`src/rtl/fifo_pkg.sv`:
```
// fifo_pkg: shared defaults and width helpers for the parametrised FIFO.
//   FIFO_DATA_W / FIFO_DEPTH       default word width and entry count
//   FIFO_AF_LEVEL / FIFO_AE_LEVEL  default almost-full / almost-empty levels
//   cnt_width()                    width of an occupancy count (0..depth)
package fifo_pkg;

    localparam int unsigned FIFO_DATA_W   = 32;
    localparam int unsigned FIFO_DEPTH    = 32;
    localparam int unsigned FIFO_AF_LEVEL = 28;
    localparam int unsigned FIFO_AE_LEVEL = 4;

    // Occupancy must reach DEPTH itself, so it needs one bit more than a pointer.
    function automatic int unsigned cnt_width(input int unsigned depth);
        return $clog2(depth) + 1;
    endfunction

endpackage

```
`src/rtl/fifo_ram.sv`:
```
// fifo_ram: DEPTH x DATA_W register-array storage for fifo_param.
// Ports:
//   clk          rising-edge clock
//   rst          synchronous active-high reset (clears the read register only)
//   we/waddr/wdata  write port
//   re/raddr     read request and address
//   rdata_q      registered read data, loaded from raddr when re is high
//   rdata_c      combinational read data at raddr
module fifo_ram
    import fifo_pkg::*;
#(
    parameter int unsigned DATA_W = FIFO_DATA_W,
    parameter int unsigned DEPTH  = FIFO_DEPTH,
    localparam int unsigned ADDR_W = $clog2(DEPTH)
) (
    input  logic              clk,
    input  logic              rst,
    input  logic              we,
    input  logic [ADDR_W-1:0] waddr,
    input  logic [DATA_W-1:0] wdata,
    input  logic              re,
    input  logic [ADDR_W-1:0] raddr,
    output logic [DATA_W-1:0] rdata_q,
    output logic [DATA_W-1:0] rdata_c
);

    logic [DATA_W-1:0] mem [DEPTH];

    // Storage is deliberately not reset.
    always_ff @(posedge clk) begin
        if (we) begin
            mem[waddr] <= wdata;
        end
    end

    // Read-before-write: a read and write to the same slot return the old word.
    always_ff @(posedge clk) begin
        if (rst) begin
            rdata_q <= '0;
        end else if (re) begin
            rdata_q <= mem[raddr];
        end
    end

    assign rdata_c = mem[raddr];

endmodule

```
`src/rtl/fifo_param.sv`:
```
// fifo_param: parametrised single-clock FIFO with occupancy count,
// almost-full/almost-empty levels and sticky overflow/underflow flags.
// Build option: define FIFO_FWFT_EN for first-word-fall-through output;
// otherwise data_out is valid one cycle after an accepted read.
// Ports:
//   clk, rst              clock, synchronous active-high reset
//   wr_en, data_in        write request and data
//   rd_en                 read request (pop)
//   data_out, data_valid  read data and its valid strobe
//   full, empty, almost_full, almost_empty, count   occupancy status
//   clr_err               clears overflow/underflow
//   overflow, underflow   sticky error flags
module fifo_param
    import fifo_pkg::*;
#(
    parameter int unsigned DATA_W   = FIFO_DATA_W,
    parameter int unsigned DEPTH    = FIFO_DEPTH,
    parameter int unsigned AF_LEVEL = FIFO_AF_LEVEL,
    parameter int unsigned AE_LEVEL = FIFO_AE_LEVEL,
    localparam int unsigned ADDR_W  = $clog2(DEPTH),
    localparam int unsigned CNT_W   = cnt_width(DEPTH)
) (
    input  logic              clk,
    input  logic              rst,
    input  logic              wr_en,
    input  logic [DATA_W-1:0] data_in,
    input  logic              rd_en,
    output logic [DATA_W-1:0] data_out,
    output logic              data_valid,
    output logic              full,
    output logic              empty,
    output logic              almost_full,
    output logic              almost_empty,
    output logic [CNT_W-1:0]  count,
    input  logic              clr_err,
    output logic              overflow,
    output logic              underflow
);

    logic [ADDR_W-1:0] wr_ptr;
    logic [ADDR_W-1:0] rd_ptr;
    logic [CNT_W-1:0]  count_nxt;
    logic              rd_accept;
    logic              wr_accept;
    logic              ovf_set;
    logic              udf_set;
    logic [DATA_W-1:0] ram_q;
    logic [DATA_W-1:0] ram_c;

    always_comb begin
        rd_accept = rd_en && !empty;
        // A pop in the same cycle frees the slot, so a full FIFO still takes the write.
        wr_accept = wr_en && (!full || rd_accept);
        ovf_set   = wr_en && full && !rd_accept;
        udf_set   = rd_en && empty;
        unique case ({wr_accept, rd_accept})
            2'b10:   count_nxt = count + CNT_W'(1);
            2'b01:   count_nxt = count - CNT_W'(1);
            default: count_nxt = count;
        endcase
    end

    always_ff @(posedge clk) begin
        if (rst) begin
            wr_ptr       <= '0;
            rd_ptr       <= '0;
            count        <= '0;
            empty        <= 1'b1;
            full         <= 1'b0;
            almost_empty <= 1'b1;
            almost_full  <= 1'b0;
            overflow     <= 1'b0;
            underflow    <= 1'b0;
        end else begin
            if (wr_accept) begin
                wr_ptr <= wr_ptr + ADDR_W'(1);
            end
            if (rd_accept) begin
                rd_ptr <= rd_ptr + ADDR_W'(1);
            end
            count        <= count_nxt;
            // Flags come from the next count so they line up with count itself.
            empty        <= (count_nxt == '0);
            full         <= (count_nxt == CNT_W'(DEPTH));
            almost_empty <= (count_nxt <= CNT_W'(AE_LEVEL));
            almost_full  <= (count_nxt >= CNT_W'(AF_LEVEL));
            // A new error event wins over a coincident clear.
            if (ovf_set) begin
                overflow <= 1'b1;
            end else if (clr_err) begin
                overflow <= 1'b0;
            end
            if (udf_set) begin
                underflow <= 1'b1;
            end else if (clr_err) begin
                underflow <= 1'b0;
            end
        end
    end

    fifo_ram #(
        .DATA_W (DATA_W),
        .DEPTH  (DEPTH)
    ) u_ram (
        .clk     (clk),
        .rst     (rst),
        .we      (wr_accept && !rst),
        .waddr   (wr_ptr),
        .wdata   (data_in),
        .re      (rd_accept),
        .raddr   (rd_ptr),
        .rdata_q (ram_q),
        .rdata_c (ram_c)
    );

`ifdef FIFO_FWFT_EN
    logic unused_ram_q;
    assign unused_ram_q = ^ram_q;

    // Head entry is always on the combinational port; the pop edge advances rd_ptr.
    assign data_out   = ram_c;
    assign data_valid = !empty;
`else
    logic unused_ram_c;
    logic dv_q;
    assign unused_ram_c = ^ram_c;

    always_ff @(posedge clk) begin
        if (rst) begin
            dv_q <= 1'b0;
        end else begin
            dv_q <= rd_accept;
        end
    end

    assign data_out   = ram_q;
    assign data_valid = dv_q;
`endif

endmodule

```
`config.mk`:
```
export PLATFORM = ihp-sg13g2
export DESIGN_NAME = fifo_param
export DESIGN_NICKNAME = d
export VERILOG_FILES = /design/src/rtl/fifo_pkg.sv /design/src/rtl/fifo_ram.sv /design/src/rtl/fifo_param.sv
export SDC_FILE = /design/constraint.sdc
export NUM_CORES = 1
export LEC_CHECK = 0
export BUFFER_PORTS_ARGS = -buffer_cell sg13g2_buf_2
export CAP_MARGIN = 15
export CORE_MARGIN = 35
export CORE_UTILIZATION = 35
export CTS_CLUSTER_SIZE = 5
export DETAILED_ROUTE_END_ITERATION = 12
export HOLD_SLACK_MARGIN = 0.1
export PLACE_DENSITY = 0.54
export SLEW_MARGIN = 5
export SYNTH_ARGS = -nofsm -noshare
export SYNTH_HDL_FRONTEND = slang
export SYNTH_HIERARCHICAL = 1
export SYNTH_SLANG_ARGS = --single-unit
```
`constraint.sdc`:
```
create_clock -name clk -period 1.68 [get_ports clk]
set_clock_uncertainty 0.15 [all_clocks]
set_input_delay 0.336 -clock clk [delete_from_list [all_inputs] [get_ports clk]]
set_output_delay 0.336 -clock clk [all_outputs]
set_load 0.05 [all_outputs]
```
# After elaboration in Yosys (flattened, before gate mapping)
# Memories as Yosys holds them, arrays and structs flattened. A register that Yosys moved wholly into a read port is not among the register bits.
# Cells that the tools add are included.
# Widths: inputs -> output; s select.
[totals]
register_bits = 23
ram_bits = 1024
latchBits = 0
memories = 1
rom_bits = 0
inputBits = 37
elab_cells = 40
[classes]
magnitude_cmp = 2
multipliers = 0
reduce_logical = 14
n_eq_ne = 3
n_div = 0
shift = 0
bitwise = 0
add_sub_neg = 4
mux = 6
[memory_table]
columns = ["name", "words", "width", "read_ports", "rd_clocked_by_memory_dff", "wr", "line", "rtl"]
rows = [
  ["u_ram.mem", 32, 32, 1, 1, 1, "fifo_ram.sv:27", "logic [DATA_W-1:0] mem [DEPTH];"],
]
[op_table]
columns = ["operator", "n"]
rows = [
  ["$pmux 6 s2", 1],
  ["$add 5x1->5 const B", 2],
  ["$add 6x1->6 const B", 1],
  ["$eq 6x6->1 const B", 1],
  ["$ge 6x5->1 const B", 1],
  ["$le 6x3->1 const B", 1],
  ["$logic_and 1x1->1", 6],
  ["$logic_not 6->1", 1],
  ["$sub 6x1->6 const B", 1],
  ["$mux 1", 5],
  ["$logic_not 1->1", 4],
  ["$reduce_bool 2->1", 2],
  ["$eq 2x1->1 const B", 1],
  ["$eq 2x2->1 const B", 1],
  ["$logic_or 1x1->1", 1],
]

# Logic depth before layout (Yosys ltp)
# Gate-level depths: netlist of run 1.
[depth]
word_depth = 7
mapped_depth = 11
ltp_nobuf = 7

# By module
# The synthesis of run 1 kept the hierarchy.
[modules_own_cells]
columns = ["module", "area_per_inst_um2", "seq_area_each_um2", "cells_each", "n_inst"]
rows = [
  ["fifo_ram", 92953.9, 51732.2, 3677, 1],
  ["fifo_param", 2382.1, 1126.7, 134, 1],
]

# Worst setup path after synthesis of run 1
# No wires, ideal clock.
[synth_path]
path_kind = "register to register"
startpoint = "reg empty"
endpoint = "mem u_ram/mem[25][10] (netlist name)"
n_path_buf = 4
synth_period_minus_slack_ps = 1901
path_stages_with_launch = 12
arrival_time_ps = 1628
setup_time_ps = 122
path_slack_ps = -221
cell_sequence = "dfrbpq_1 -> nand2b_2 -> buf_8 -> a21oi_1 -> nor2b_1 -> nor2b_1 -> nand2_1 -> buf_2 -> nor2_1 -> buf_2 -> buf_4 -> mux2_1"
[synth_via]
elab_chain_cells = 7
[synth_rtl]
columns = ["element", "line", "rtl"]
rows = [
  ["start: declaration", "fifo_param.sv:31", "output logic empty,"],
  ["start signal: assignment", "fifo_param.sv:83", "empty <= (count_nxt == '0);"],
  ["$logic_not 1->1", "fifo_param.sv:51", "rd_accept = rd_en && !empty;"],
  ["$logic_and 1x1->1", "fifo_param.sv:51", ""],
  ["$logic_or 1x1->1", "fifo_param.sv:53", "wr_accept = wr_en && (!full || rd_accept);"],
  ["$logic_and 1x1->1", "fifo_param.sv:53", ""],
  ["$logic_and 1x1->1", "fifo_param.sv:107", ".we (wr_accept && !rst),"],
  ["$mux 1", "fifo_ram.sv:31", "if (we) begin"],
  ["$mux 1 (not written as such)", "fifo_ram.sv:32", "mem[waddr] <= wdata;"],
  ["end: declaration", "fifo_ram.sv:27", ""],
]
# Every way passes these cells.

# Worst setup path in the final report of run 1
[layout_path]
startpoint = "in rd_en"
endpoint = "mem u_ram/mem[23][4] (netlist name)"
[layout_via]
elab_chain_cells = 6
[layout_rtl]
columns = ["element", "line", "rtl"]
rows = [
  ["start: declaration", "fifo_param.sv:27", "input logic rd_en,"],
  ["$logic_and 1x1->1", "fifo_param.sv:51", ""],
  ["$logic_or 1x1->1", "fifo_param.sv:53", ""],
  ["$logic_and 1x1->1", "fifo_param.sv:53", ""],
  ["$logic_and 1x1->1", "fifo_param.sv:107", ""],
  ["$mux 1", "fifo_ram.sv:31", ""],
  ["$mux 1 (not written as such)", "fifo_ram.sv:32", ""],
]
# Every way passes these cells.

==> results of run 1 <==
==> metal layers <==
metal / share of wire [%] / track usage [%]
Metal3: 49 / 13.5
Metal4: 0.99 / 0.0475
Metal2: 50 / 16.5
Metal5: 0.0058 / 0
==> how the worst min path moves through the flow <==
stage	startpoint	to	slack, ns	cells past startpoint
3_5_place_dp	u_ram/rdata_q[10]$_SDFFE_PP0P_	u_ram/rdata_q[10]$_SDFFE_PP0P_	0.15	2
4_1_cts	u_ram/rdata_q[10]$_SDFFE_PP0P_	u_ram/rdata_q[10]$_SDFFE_PP0P_	0.15	2
5_1_grt	data_in[4]	u_ram/mem[21][4]$_DFFE_PP_	0.11	3
2_1_floorplan	u_ram/mem[12][22]$_DFFE_PP_	u_ram/mem[12][22]$_DFFE_PP_	0.15	1
6_report	u_ram/rdata_q[24]$_SDFFE_PP0P_	u_ram/rdata_q[24]$_SDFFE_PP0P_	0.15	2
3_3_place_gp	overflow$_SDFFE_PP0P_	overflow$_SDFFE_PP0P_	0.13	2
==> cell type report <==
| type | instances | area share [%] |
|---|---|---|
| repair buffers | 1056 | 15.1 |
| flip-flops and latches | 1079 | 41.0 |
| clock inverters | 1 | 0.00422 |
| inverters | 23 | 0.131 |
| tie cells | 1079 | 6.07 |
| multi-input cells | 2269 | 28.0 |
| clock buffers | 279 | 9.64 |
==> repair_timing <==
item / in CTS / in global routing
hold buffers: 36 / 1
hold endpoints to repair: 642 / 1
gates resized for setup: 271 / 241
endpoints found under the setup margin: 793 / 583
setup buffers: 61 / 126
cloned: 0 / 0
pin swaps: 51 / 70
==> through the flow <==
stage          cell area, µm²  TNS [ns]  util (%)
6_report               129000   -169.22      47.8
5_1_grt                129000    -76.46      47.8
4_1_cts                125000    -32.50      46.3
3_5_place_dp           109000   -218.49      40.3
3_3_place_gp           109000   -252.81      40.3
2_1_floorplan          104000     -4.35         -
==> layout by cell type, fill, tap and decap left out, types with 5 or more instances in the layout <==
cell type and count:
a22oi_1 91, nor2b_2 5, o21ai_1 180, a21oi_1 22, a21oi_2 10, nor3_1 14
inv_1 21, buf_4 48, dfrbpq_1 1075, tiehi 1079, and2_1 15, buf_1 362
xnor2_1 9, nand2b_1 163, nor2b_1 14, nand2_2 9, a21o_1 18, a221oi_1 11
nor4_2 17, nand2_1 22, mux2_1 1351, mux4_1 88, buf_2 196, nor4_1 10
or2_2 5, nor2_2 51, dlygate4sd3_1 37, buf_16 455, nand3_1 28, nor2_1 99
buf_8 237, xor2_1 8
==> sequential cells by signal (all words and copies together), names as in the netlist, 5 cells and up <==
register,flops
u_ram/rdata_q,32
wr_ptr,5
rd_ptr,5
u_ram/mem,1024
count,6
==> power by group <==
group | total, mW | switching (mW) | internal (mW)
clock | 33.3 | 9.72 | 23.6
sequential | 37.2 | 0.503 | 36.7
combinational | 5.38 | 2.43 | 2.95
==> critical path, cell delays in order <==
cell and delay [ns]:
buf_2 0.05, dlygate4sd3_1 0.38, nand2b_2 0.07, a21oi_2 0.11, nor2b_2 0.17, buf_1 0.09, nand3_1 0.11, buf_8 0.13
buf_1 0.07, nor2_2 0.11, buf_8 0.13, buf_16 0.08, buf_2 0.14, mux2_1 0.19
==> impl_metrics.ini, run 1 <==
[finish]
final_net_count = 5810
stdcell_count = 5786
n_antenna_cell = 0
fillCellCount = 14600
ff_latch_area_um2 = 52900
layout-drive-gt1-share_pct = 18.2
area.growth.synth_to_final_pct = 35.3
multi_input_area_um2 = 36100

[sta]
finalCriticalPeriod_ns = 1.98
rsz0062_at_grt = true
finalCritPeriodShare_pct = 118
fmax_mhz = 505
hold_viol_final = 0
setup_viol = 1049
final.setup.worst_slack_ns = -0.301
worstMarginPinSlew_ns = 0.503
slew_viol_final = 0
drv_fanout = 1
holdWs_ns = 0.148
max_slew_margin_pct = 80.0

[placed_design]
post-dp-hpwl_um = 154000
globalplace.congestion = 0.471
dp_slack_ns = -0.424
port_buffers = 81
dp_cells = 5306

[critical_path]
rrSetupSlack_ns = -0.18
end_kind = flip-flop
startpoint = rd_en
crit_end = u_ram/mem[23][4]$_DFFE_PP_
critPathMaxFanout = 7
rr_worst_depth = 10
required_ns = 1.87
reg2reg_from = rd_ptr[1]$_SDFFE_PP0P_
worstSetupPathType = input port to flip-flop
crit_path_start_kind = input port
cp.arrival_ns = 2.17
reg2reg_to = u_ram/rdata_q[13]$_SDFFE_PP0P_

[detailed_routing]
ant_nets = 0
post-route-drc-count = 0
dr.pass1.iters = 4
initialDrtViolationCount = 1182
avgViaCountPerCell = 5.64
dr_wl_metal3_um = 101000
metal4RoutedLength_um = 2050
wl_per_cell_um = 35.8
routed_wirelength_um = 207000
vias = 32600
metal2_length_um = 104000

[synth]
syn_avg_cell_area_um2 = 25.1
syn_area_um2 = 95300
yosysWarnings = 4
syn_inst = 3798

[pwr]
cellPowerDensity_nw_per_um2 = 589
vdd_ir_drop_max_uv = 15500
total_power_mw = 75.9
cellLeakagePower_nw = 10000

[die]
core-area_um2 = 270000
die_h_um = 592
pin_count = 82
taps = 0
fp.dieArea_um2 = 350000
initial_core_util_pct = 35.3
rows = 137
die-width_um = 592

[clock_network]
clockBufferDepth = 4
numCtsBuffers = 265
clk_latency_ns = 0.46
cts_tree = built
cts.sinks = 1079
root_buffer = buf_16
path_clk_slew_ns = 0.02
htreeDepth = 5

[global_routing]
gr-total-overflow = 0
grt_usage_pct = 7.46
grt_pass1_vias = 35900
antenna_found_initial = 0
grt_max_degree = 17
grt_pass1_wl_um = 296000

[run_status]
violations = fanout limit, setup timing
status = finished, violations left

[hold_path]
hold_class = flip-flop to flip-flop

[run]
drv_cap = 0
(Power assumes the default switching activity.)
==> run 2, diff against run 1 <==
--- a/config.mk
+++ b/config.mk
@@ -12,7 +12,7 @@
 export CTS_CLUSTER_SIZE = 5
 export DETAILED_ROUTE_END_ITERATION = 12
 export HOLD_SLACK_MARGIN = 0.1
-export PLACE_DENSITY = 0.54
+export PLACE_DENSITY = 0.52
 export SLEW_MARGIN = 5
 export SYNTH_ARGS = -nofsm -noshare
 export SYNTH_HDL_FRONTEND = slang
==> constraint.sdc (replaced) <==
create_clock -name clk -period 1.85 [get_ports clk]
set_clock_uncertainty 0.15 [all_clocks]
set_input_delay 0.37 -clock clk [delete_from_list [all_inputs] [get_ports clk]]
set_output_delay 0.37 -clock clk [all_outputs]
set_load 0.05 [all_outputs]
==> run 2 against run 1 <==
  * The run ends with fanout limit unresolved
  * Cell area fell by 5.9%
  * Total power fell by 10%
  * Via count fell by 2.6%
  * Routed wire length rose by 0.43%
  * Non-clock buffer count fell by 228
  * Clock power fell by 9.3%
  * Worst hold slack got worse by 0.0011 ns
  * Global-route usage rose by 0.072 points
  * Sequential cell count did not move
  * Largest power group unchanged
  * Worst setup slack improved by 0.33 ns
  * Register-to-register slack improved by 0.24 ns
  * Utilization fell by 2.8 points
==> impl_metrics.ini, run 2 (synthesis gave the netlist of run 1 again) <==
[critical_path]
worstSetupPathType = input port to flip-flop
reg2reg_from = rd_ptr[0]$_SDFFE_PP0P_
crit_path_start_kind = input port
slowest_delay_ns = 0.35
path_cells = dlygate4sd3_1 -> buf_2 -> inv_1 -> a21oi_2 -> nor2b_2 -> nor2b_2 -> nand2_1 -> buf_4 -> nor2_2 -> buf_4 -> buf_1 -> buf_8 -> mux2_1
critPathMaxFanout = 8
cp.arrival_ns = 1.99
rr_worst_depth = 9
required_ns = 2.02
slowest_stage = dlygate4sd3_1
rrSetupSlack_ns = 0.06
end_kind = flip-flop
path_buf_inv = 7
reg2reg_to = u_ram/rdata_q[28]$_SDFFE_PP0P_
crit_family = buffers and inverters

[clock_network]
root_buffer = buf_16
cts.sinks = 1079
clk_latency_ns = 0.44
htreeDepth = 5
numCtsBuffers = 265
path_clk_slew_ns = 0.02
cts_tree = built
clockBufferDepth = 4

[finish]
fillCellCount = 15000
final_net_count = 5582
regMostFlops = u_ram/mem
stdcell_count = 5558
layout_commonest_cell = mux2_1
layout-drive-gt1-share_pct = 14.4
area.growth.synth_to_final_pct = 27.4
utilization_pct = 44.9
reg_top3 = u_ram/mem x1024, u_ram/rdata_q x32, count x6
largest_reg_flops = 1024
layout_common_cells = 1351 x mux2_1, 1079 x tiehi, 1078 x dfrbpq_1
fin_area_um2 = 121000

[sta]
worstMarginPinSlew_ns = 0.401
drv_fanout = 2
final.setup.worst_slack_ns = 0.0329
holdWs_ns = 0.147
setup_viol = 0
hold_viol_final = 0
finalCritPeriodShare_pct = 98.2
max_slew_margin_pct = 84.0
fin_tns_setup_ns = 0
slew_viol_final = 0
fmax_mhz = 550
finalCriticalPeriod_ns = 1.82
rsz0062_at_grt = false

[pwr]
vdd_ir_drop_max_uv = 12400
cellPowerDensity_nw_per_um2 = 563
total_power_mw = 68.3
cellLeakagePower_nw = 10300

[die]
die-width_um = 592
initial_core_util_pct = 35.3
rows = 137
die_h_um = 592
fp.dieArea_um2 = 350000
core-area_um2 = 270000
taps = 0
pin_count = 82

[hold_path]
hold_depth = 2
hold_class = flip-flop to flip-flop
hold_end = u_ram/rdata_q[1]$_SDFFE_PP0P_
hold_start = u_ram/rdata_q[1]$_SDFFE_PP0P_

[detailed_routing]
dr.pass1.iters = 5
post-route-drc-count = 0
wl_per_cell_um = 37.5
vias = 31800
ant_nets = 0
initialDrtViolationCount = 1307
avgViaCountPerCell = 5.72
routed_wirelength_um = 208000

[global_routing]
grt_pass1_vias = 35100
grt_pass1_wl_um = 297000
gr-total-overflow = 0
grt_usage_pct = 7.53
grt_max_degree = 17
antenna_found_initial = 1

[placed_design]
dp_slack_ns = -0.351
dp_cells = 5237
post-dp-hpwl_um = 156000
dpl-instance-area_um2 = 108000
port_buffers = 81
globalplace.congestion = 0.467

[run]
drv_cap = 0

[run_status]
status = finished, violations left
violations = fanout limit
[run 2: changes by cell type in the layout (fill, tap and decap cells not counted), sizes merged]
cell	before	now
dlygate4sd3	37	38
buf	1298	1063
antennanp	0	6
[run 2: cell type report]
class | instances | area (µm²) | area share, %
sequential | 1079 | 52900 | 43.6
clock inverter | 1 | 5.44 | 0.00449
inverter | 23 | 145 | 0.120
multi-input combinational | 2269 | 35800 | 29.5
antenna | 6 | 32.7 | 0.0269
clock buffer | 273 | 12400 | 10.2
timing repair buffer | 828 | 12300 | 10.1
tie | 1079 | 7830 | 6.46
[run 2: per-layer routing]
layer / part of all wire (%) / global-route usage [%] / wire, µm / up-vias
Metal5: 0.027 / 0 / 56 / -
Metal4: 0.61 / 0 / 1280 / 6
Metal3: 48 / 13.3 / 99800 / 196
Metal2: 51 / 17.1 / 107000 / 14600
Metal1: - / - / - / 17000
[run 2: worst max path at each step]
| stage | endpoint | cells after the start | startpoint |
|---|---|---|---|
| after floorplan | u_ram/mem[25][10]$_DFFE_PP_ | 11 | empty$_SDFF_PP1_ |
| after global placement | u_ram/mem[8][31]$_DFFE_PP_ | 11 | rd_en |
| after detailed placement | u_ram/rdata_q[4]$_SDFFE_PP0P_ | 10 | rd_ptr[1]$_SDFFE_PP0P_ |
| after CTS | u_ram/mem[13][24]$_DFFE_PP_ | 10 | empty$_SDFF_PP1_ |
| after global routing | u_ram/rdata_q[21]$_SDFFE_PP0P_ | 9 | rd_ptr[0]$_SDFFE_PP0P_ |
| final | u_ram/mem[17][0]$_DFFE_PP_ | 13 | wr_en |
[run 2: repair_timing]
| action | in CTS | in global routing |
|---|---|---|
| gates cloned | 0 | 0 |
| hold buffers | 37 | 1 |
| setup endpoints to repair | 41 | 753 |
| setup buffers | 0 | 4 |
| hold endpoints to repair | 342 | 1 |
| pin swaps | 0 | 2 |
| resized for setup | 18 | 66 |
[run 2: worst reg2reg max path: stages (launching register included)]
cell	delay (ns)
dfrbpq_1	0.19
buf_8	0.10
buf_4	0.15
buf_2	0.16
nand2b_1	0.26
nor2_1	0.11
nor4_1	0.10
a21o_1	0.12
a221oi_1	0.19
a21oi_1	0.12
[run 2: power breakdown]
group          switching (mW)  internal (mW)
Combinational            2.02           2.28
Sequential              0.455           33.3
Clock                    8.84           21.4
Total                    11.3           57.0
==> run 3, diff against run 2 <==
--- a/config.mk
+++ b/config.mk
@@ -7,12 +7,11 @@
 export LEC_CHECK = 0
 export BUFFER_PORTS_ARGS = -buffer_cell sg13g2_buf_2
 export CAP_MARGIN = 15
-export CORE_MARGIN = 35
 export CORE_UTILIZATION = 35
 export CTS_CLUSTER_SIZE = 5
 export DETAILED_ROUTE_END_ITERATION = 12
-export HOLD_SLACK_MARGIN = 0.1
-export PLACE_DENSITY = 0.52
+export HOLD_SLACK_MARGIN = 0.08
+export PLACE_DENSITY = 0.54
 export SLEW_MARGIN = 5
 export SYNTH_ARGS = -nofsm -noshare
 export SYNTH_HDL_FRONTEND = slang
==> constraint.sdc (replaced) <==
create_clock -name clk -period 1.5 [get_ports clk]
set_clock_uncertainty 0.15 [all_clocks]
set_input_delay 0.3 -clock clk [delete_from_list [all_inputs] [get_ports clk]]
set_output_delay 0.3 -clock clk [all_outputs]
set_load 0.05 [all_outputs]
==> run 3 against run 2 <==
  * The flow finishes with violations (fanout limit, setup timing)
  * Combinational power grew 39%
  * Via count grew 2.5%
  * Register-to-register slack lost 0.27 ns
==> impl_metrics.ini, run 3 (synthesis gave the netlist of run 1 again) <==
[critical_path]
worstSetupPathType = flip-flop to flip-flop
rr_worst_depth = 11
rrSetupSlack_ns = -0.21
cp.arrival_ns = 1.88
crit_path_start_kind = flip-flop
reg2reg_to = u_ram/mem[22][2]$_DFFE_PP_
end_kind = flip-flop
reg2reg_from = empty$_SDFF_PP1_
required_ns = 1.66
critPathMaxFanout = 8

[detailed_routing]
initialDrtViolationCount = 1233
routed_wirelength_um = 204000
ant_nets = 0
dr_wl_metal3_um = 95300
vias = 32600
metal4RoutedLength_um = 2030
avgViaCountPerCell = 5.68
metal2_length_um = 107000
post-route-drc-count = 0
dr.pass1.iters = 5
wl_per_cell_um = 35.6

[sta]
drv_fanout = 1
max_slew_margin_pct = 83.9
finalCritPeriodShare_pct = 114
finalCriticalPeriod_ns = 1.71
final.setup.worst_slack_ns = -0.214
fmax_mhz = 583
holdWs_ns = 0.149
setup_viol = 1057
worstMarginPinSlew_ns = 0.403
hold_viol_final = 0
rsz0062_at_grt = true
slew_viol_final = 0

[die]
initial_core_util_pct = 35.3
rows = 137
taps = 0
fp.dieArea_um2 = 310000
core-area_um2 = 270000
pin_count = 82
die_h_um = 557
die-width_um = 557

[global_routing]
antenna_found_initial = 2
grt_usage_pct = 8.38
gr-total-overflow = 0
grt_pass1_wl_um = 293000
grt_pass1_vias = 35600
grt_max_degree = 17

[finish]
final_net_count = 5761
regMostFlops = u_ram/mem
layout-drive-gt1-share_pct = 17.4
fillCellCount = 14600
ff_latch_area_um2 = 52900
largest_reg_flops = 1024
n_antenna_cell = 0
layout_common_cells = 1351 x mux2_1, 1079 x tiehi, 1076 x dfrbpq_1
multi_input_area_um2 = 36200
utilization_pct = 47.3
reg_top3 = u_ram/mem x1024, u_ram/rdata_q x32, count x6
area.growth.synth_to_final_pct = 34.0
layout_commonest_cell = mux2_1

[placed_design]
post-dp-hpwl_um = 152000
globalplace.congestion = 0.452
port_buffers = 81

[pwr]
vdd_ir_drop_max_uv = 17200
cellPowerDensity_nw_per_um2 = 665
cellLeakagePower_nw = 10100

[clock_network]
root_buffer = buf_16
clk_latency_ns = 0.44
htreeDepth = 5
clockBufferDepth = 4
numCtsBuffers = 265
cts.sinks = 1079
cts_tree = built
path_clk_slew_ns = 0.02

[hold_path]
hold_class = flip-flop to flip-flop
hold_end = u_ram/rdata_q[4]$_SDFFE_PP0P_
hold_depth = 2
hold_start = u_ram/rdata_q[4]$_SDFFE_PP0P_

[run_status]
violations = fanout limit, setup timing
status = finished, violations left

[run]
drv_cap = 0
[run 3: layout make-up]
type / count / area share (%)
timing repair buffer: 1007 / 14.2
inverter: 23 / 0.132
tie: 1079 / 6.14
sequential: 1079 / 41.4
clock inverter: 1 / 0.00427
clock buffer: 279 / 9.74
multi-input combinational: 2269 / 28.4
[run 3: where the power goes]
part	switching, mW	internal [mW]
Clock	10.9	26.4
Combinational	2.67	3.29
Sequential	0.565	41.1
[run 3: what timing repair did]
action,CTS,global route
hold buffers,37,0
endpoints found under the hold margin,663,0
setup buffers,60,85
gates resized for setup,194,197
pin swaps,62,78
endpoints found under the setup margin,1063,1073
[run 3: worst max-delay path, stage by stage (launching register included)]
cell      delay (ns)
dfrbpq_2        0.18
nand2b_2        0.12
a21oi_2         0.09
nor2b_2         0.16
buf_1           0.11
nand3b_1        0.09
buf_4           0.13
nor2_2          0.09
buf_8           0.14
buf_16          0.10
buf_8           0.07
mux2_1          0.15
[run 3: worst max path at each step]
| stage | depth (start not counted) | startpoint | to |
|---|---|---|---|
| after detailed placement | 11 | rd_en | u_ram/mem[22][30]$_DFFE_PP_ |
| after global placement | 11 | rd_en | u_ram/mem[30][24]$_DFFE_PP_ |
| after global routing | 10 | empty$_SDFF_PP1_ | u_ram/mem[16][2]$_DFFE_PP_ |
| final | 11 | empty$_SDFF_PP1_ | u_ram/mem[22][2]$_DFFE_PP_ |
| after CTS | 10 | empty$_SDFF_PP1_ | u_ram/mem[30][28]$_DFFE_PP_ |
| after floorplan | 11 | empty$_SDFF_PP1_ | u_ram/mem[4][15]$_DFFE_PP_ |
[run 3: stage by stage]
stage | area, µm² | total power, mW | std cells | setup slack, ns | TNS [ns]
finish | 128000 | 84.9 | 5737 | -0.214 | -153.36
global route | 128000 | 87.0 | 5737 | -0.356 | -283.46
CTS | 125000 | 85.0 | 5675 | -0.292 | -208.27
detailed placement | 110000 | 47.4 | 5308 | -0.430 | -349.13
global placement | 110000 | 47.4 | 5308 | -0.465 | -366.80
floorplan | 106000 | 45.8 | 4875 | -0.209 | -127.13
[run 3: layer usage]
metal / vias up / global-route usage [%] / part of all wire [%]
Metal1: 17300 / - / -
Metal2: 15000 / 19.4 / 52
Metal3: 255 / 14.4 / 47
Metal4: 0 / 0.0278 / 1.0
Metal5: - / 0 / 0
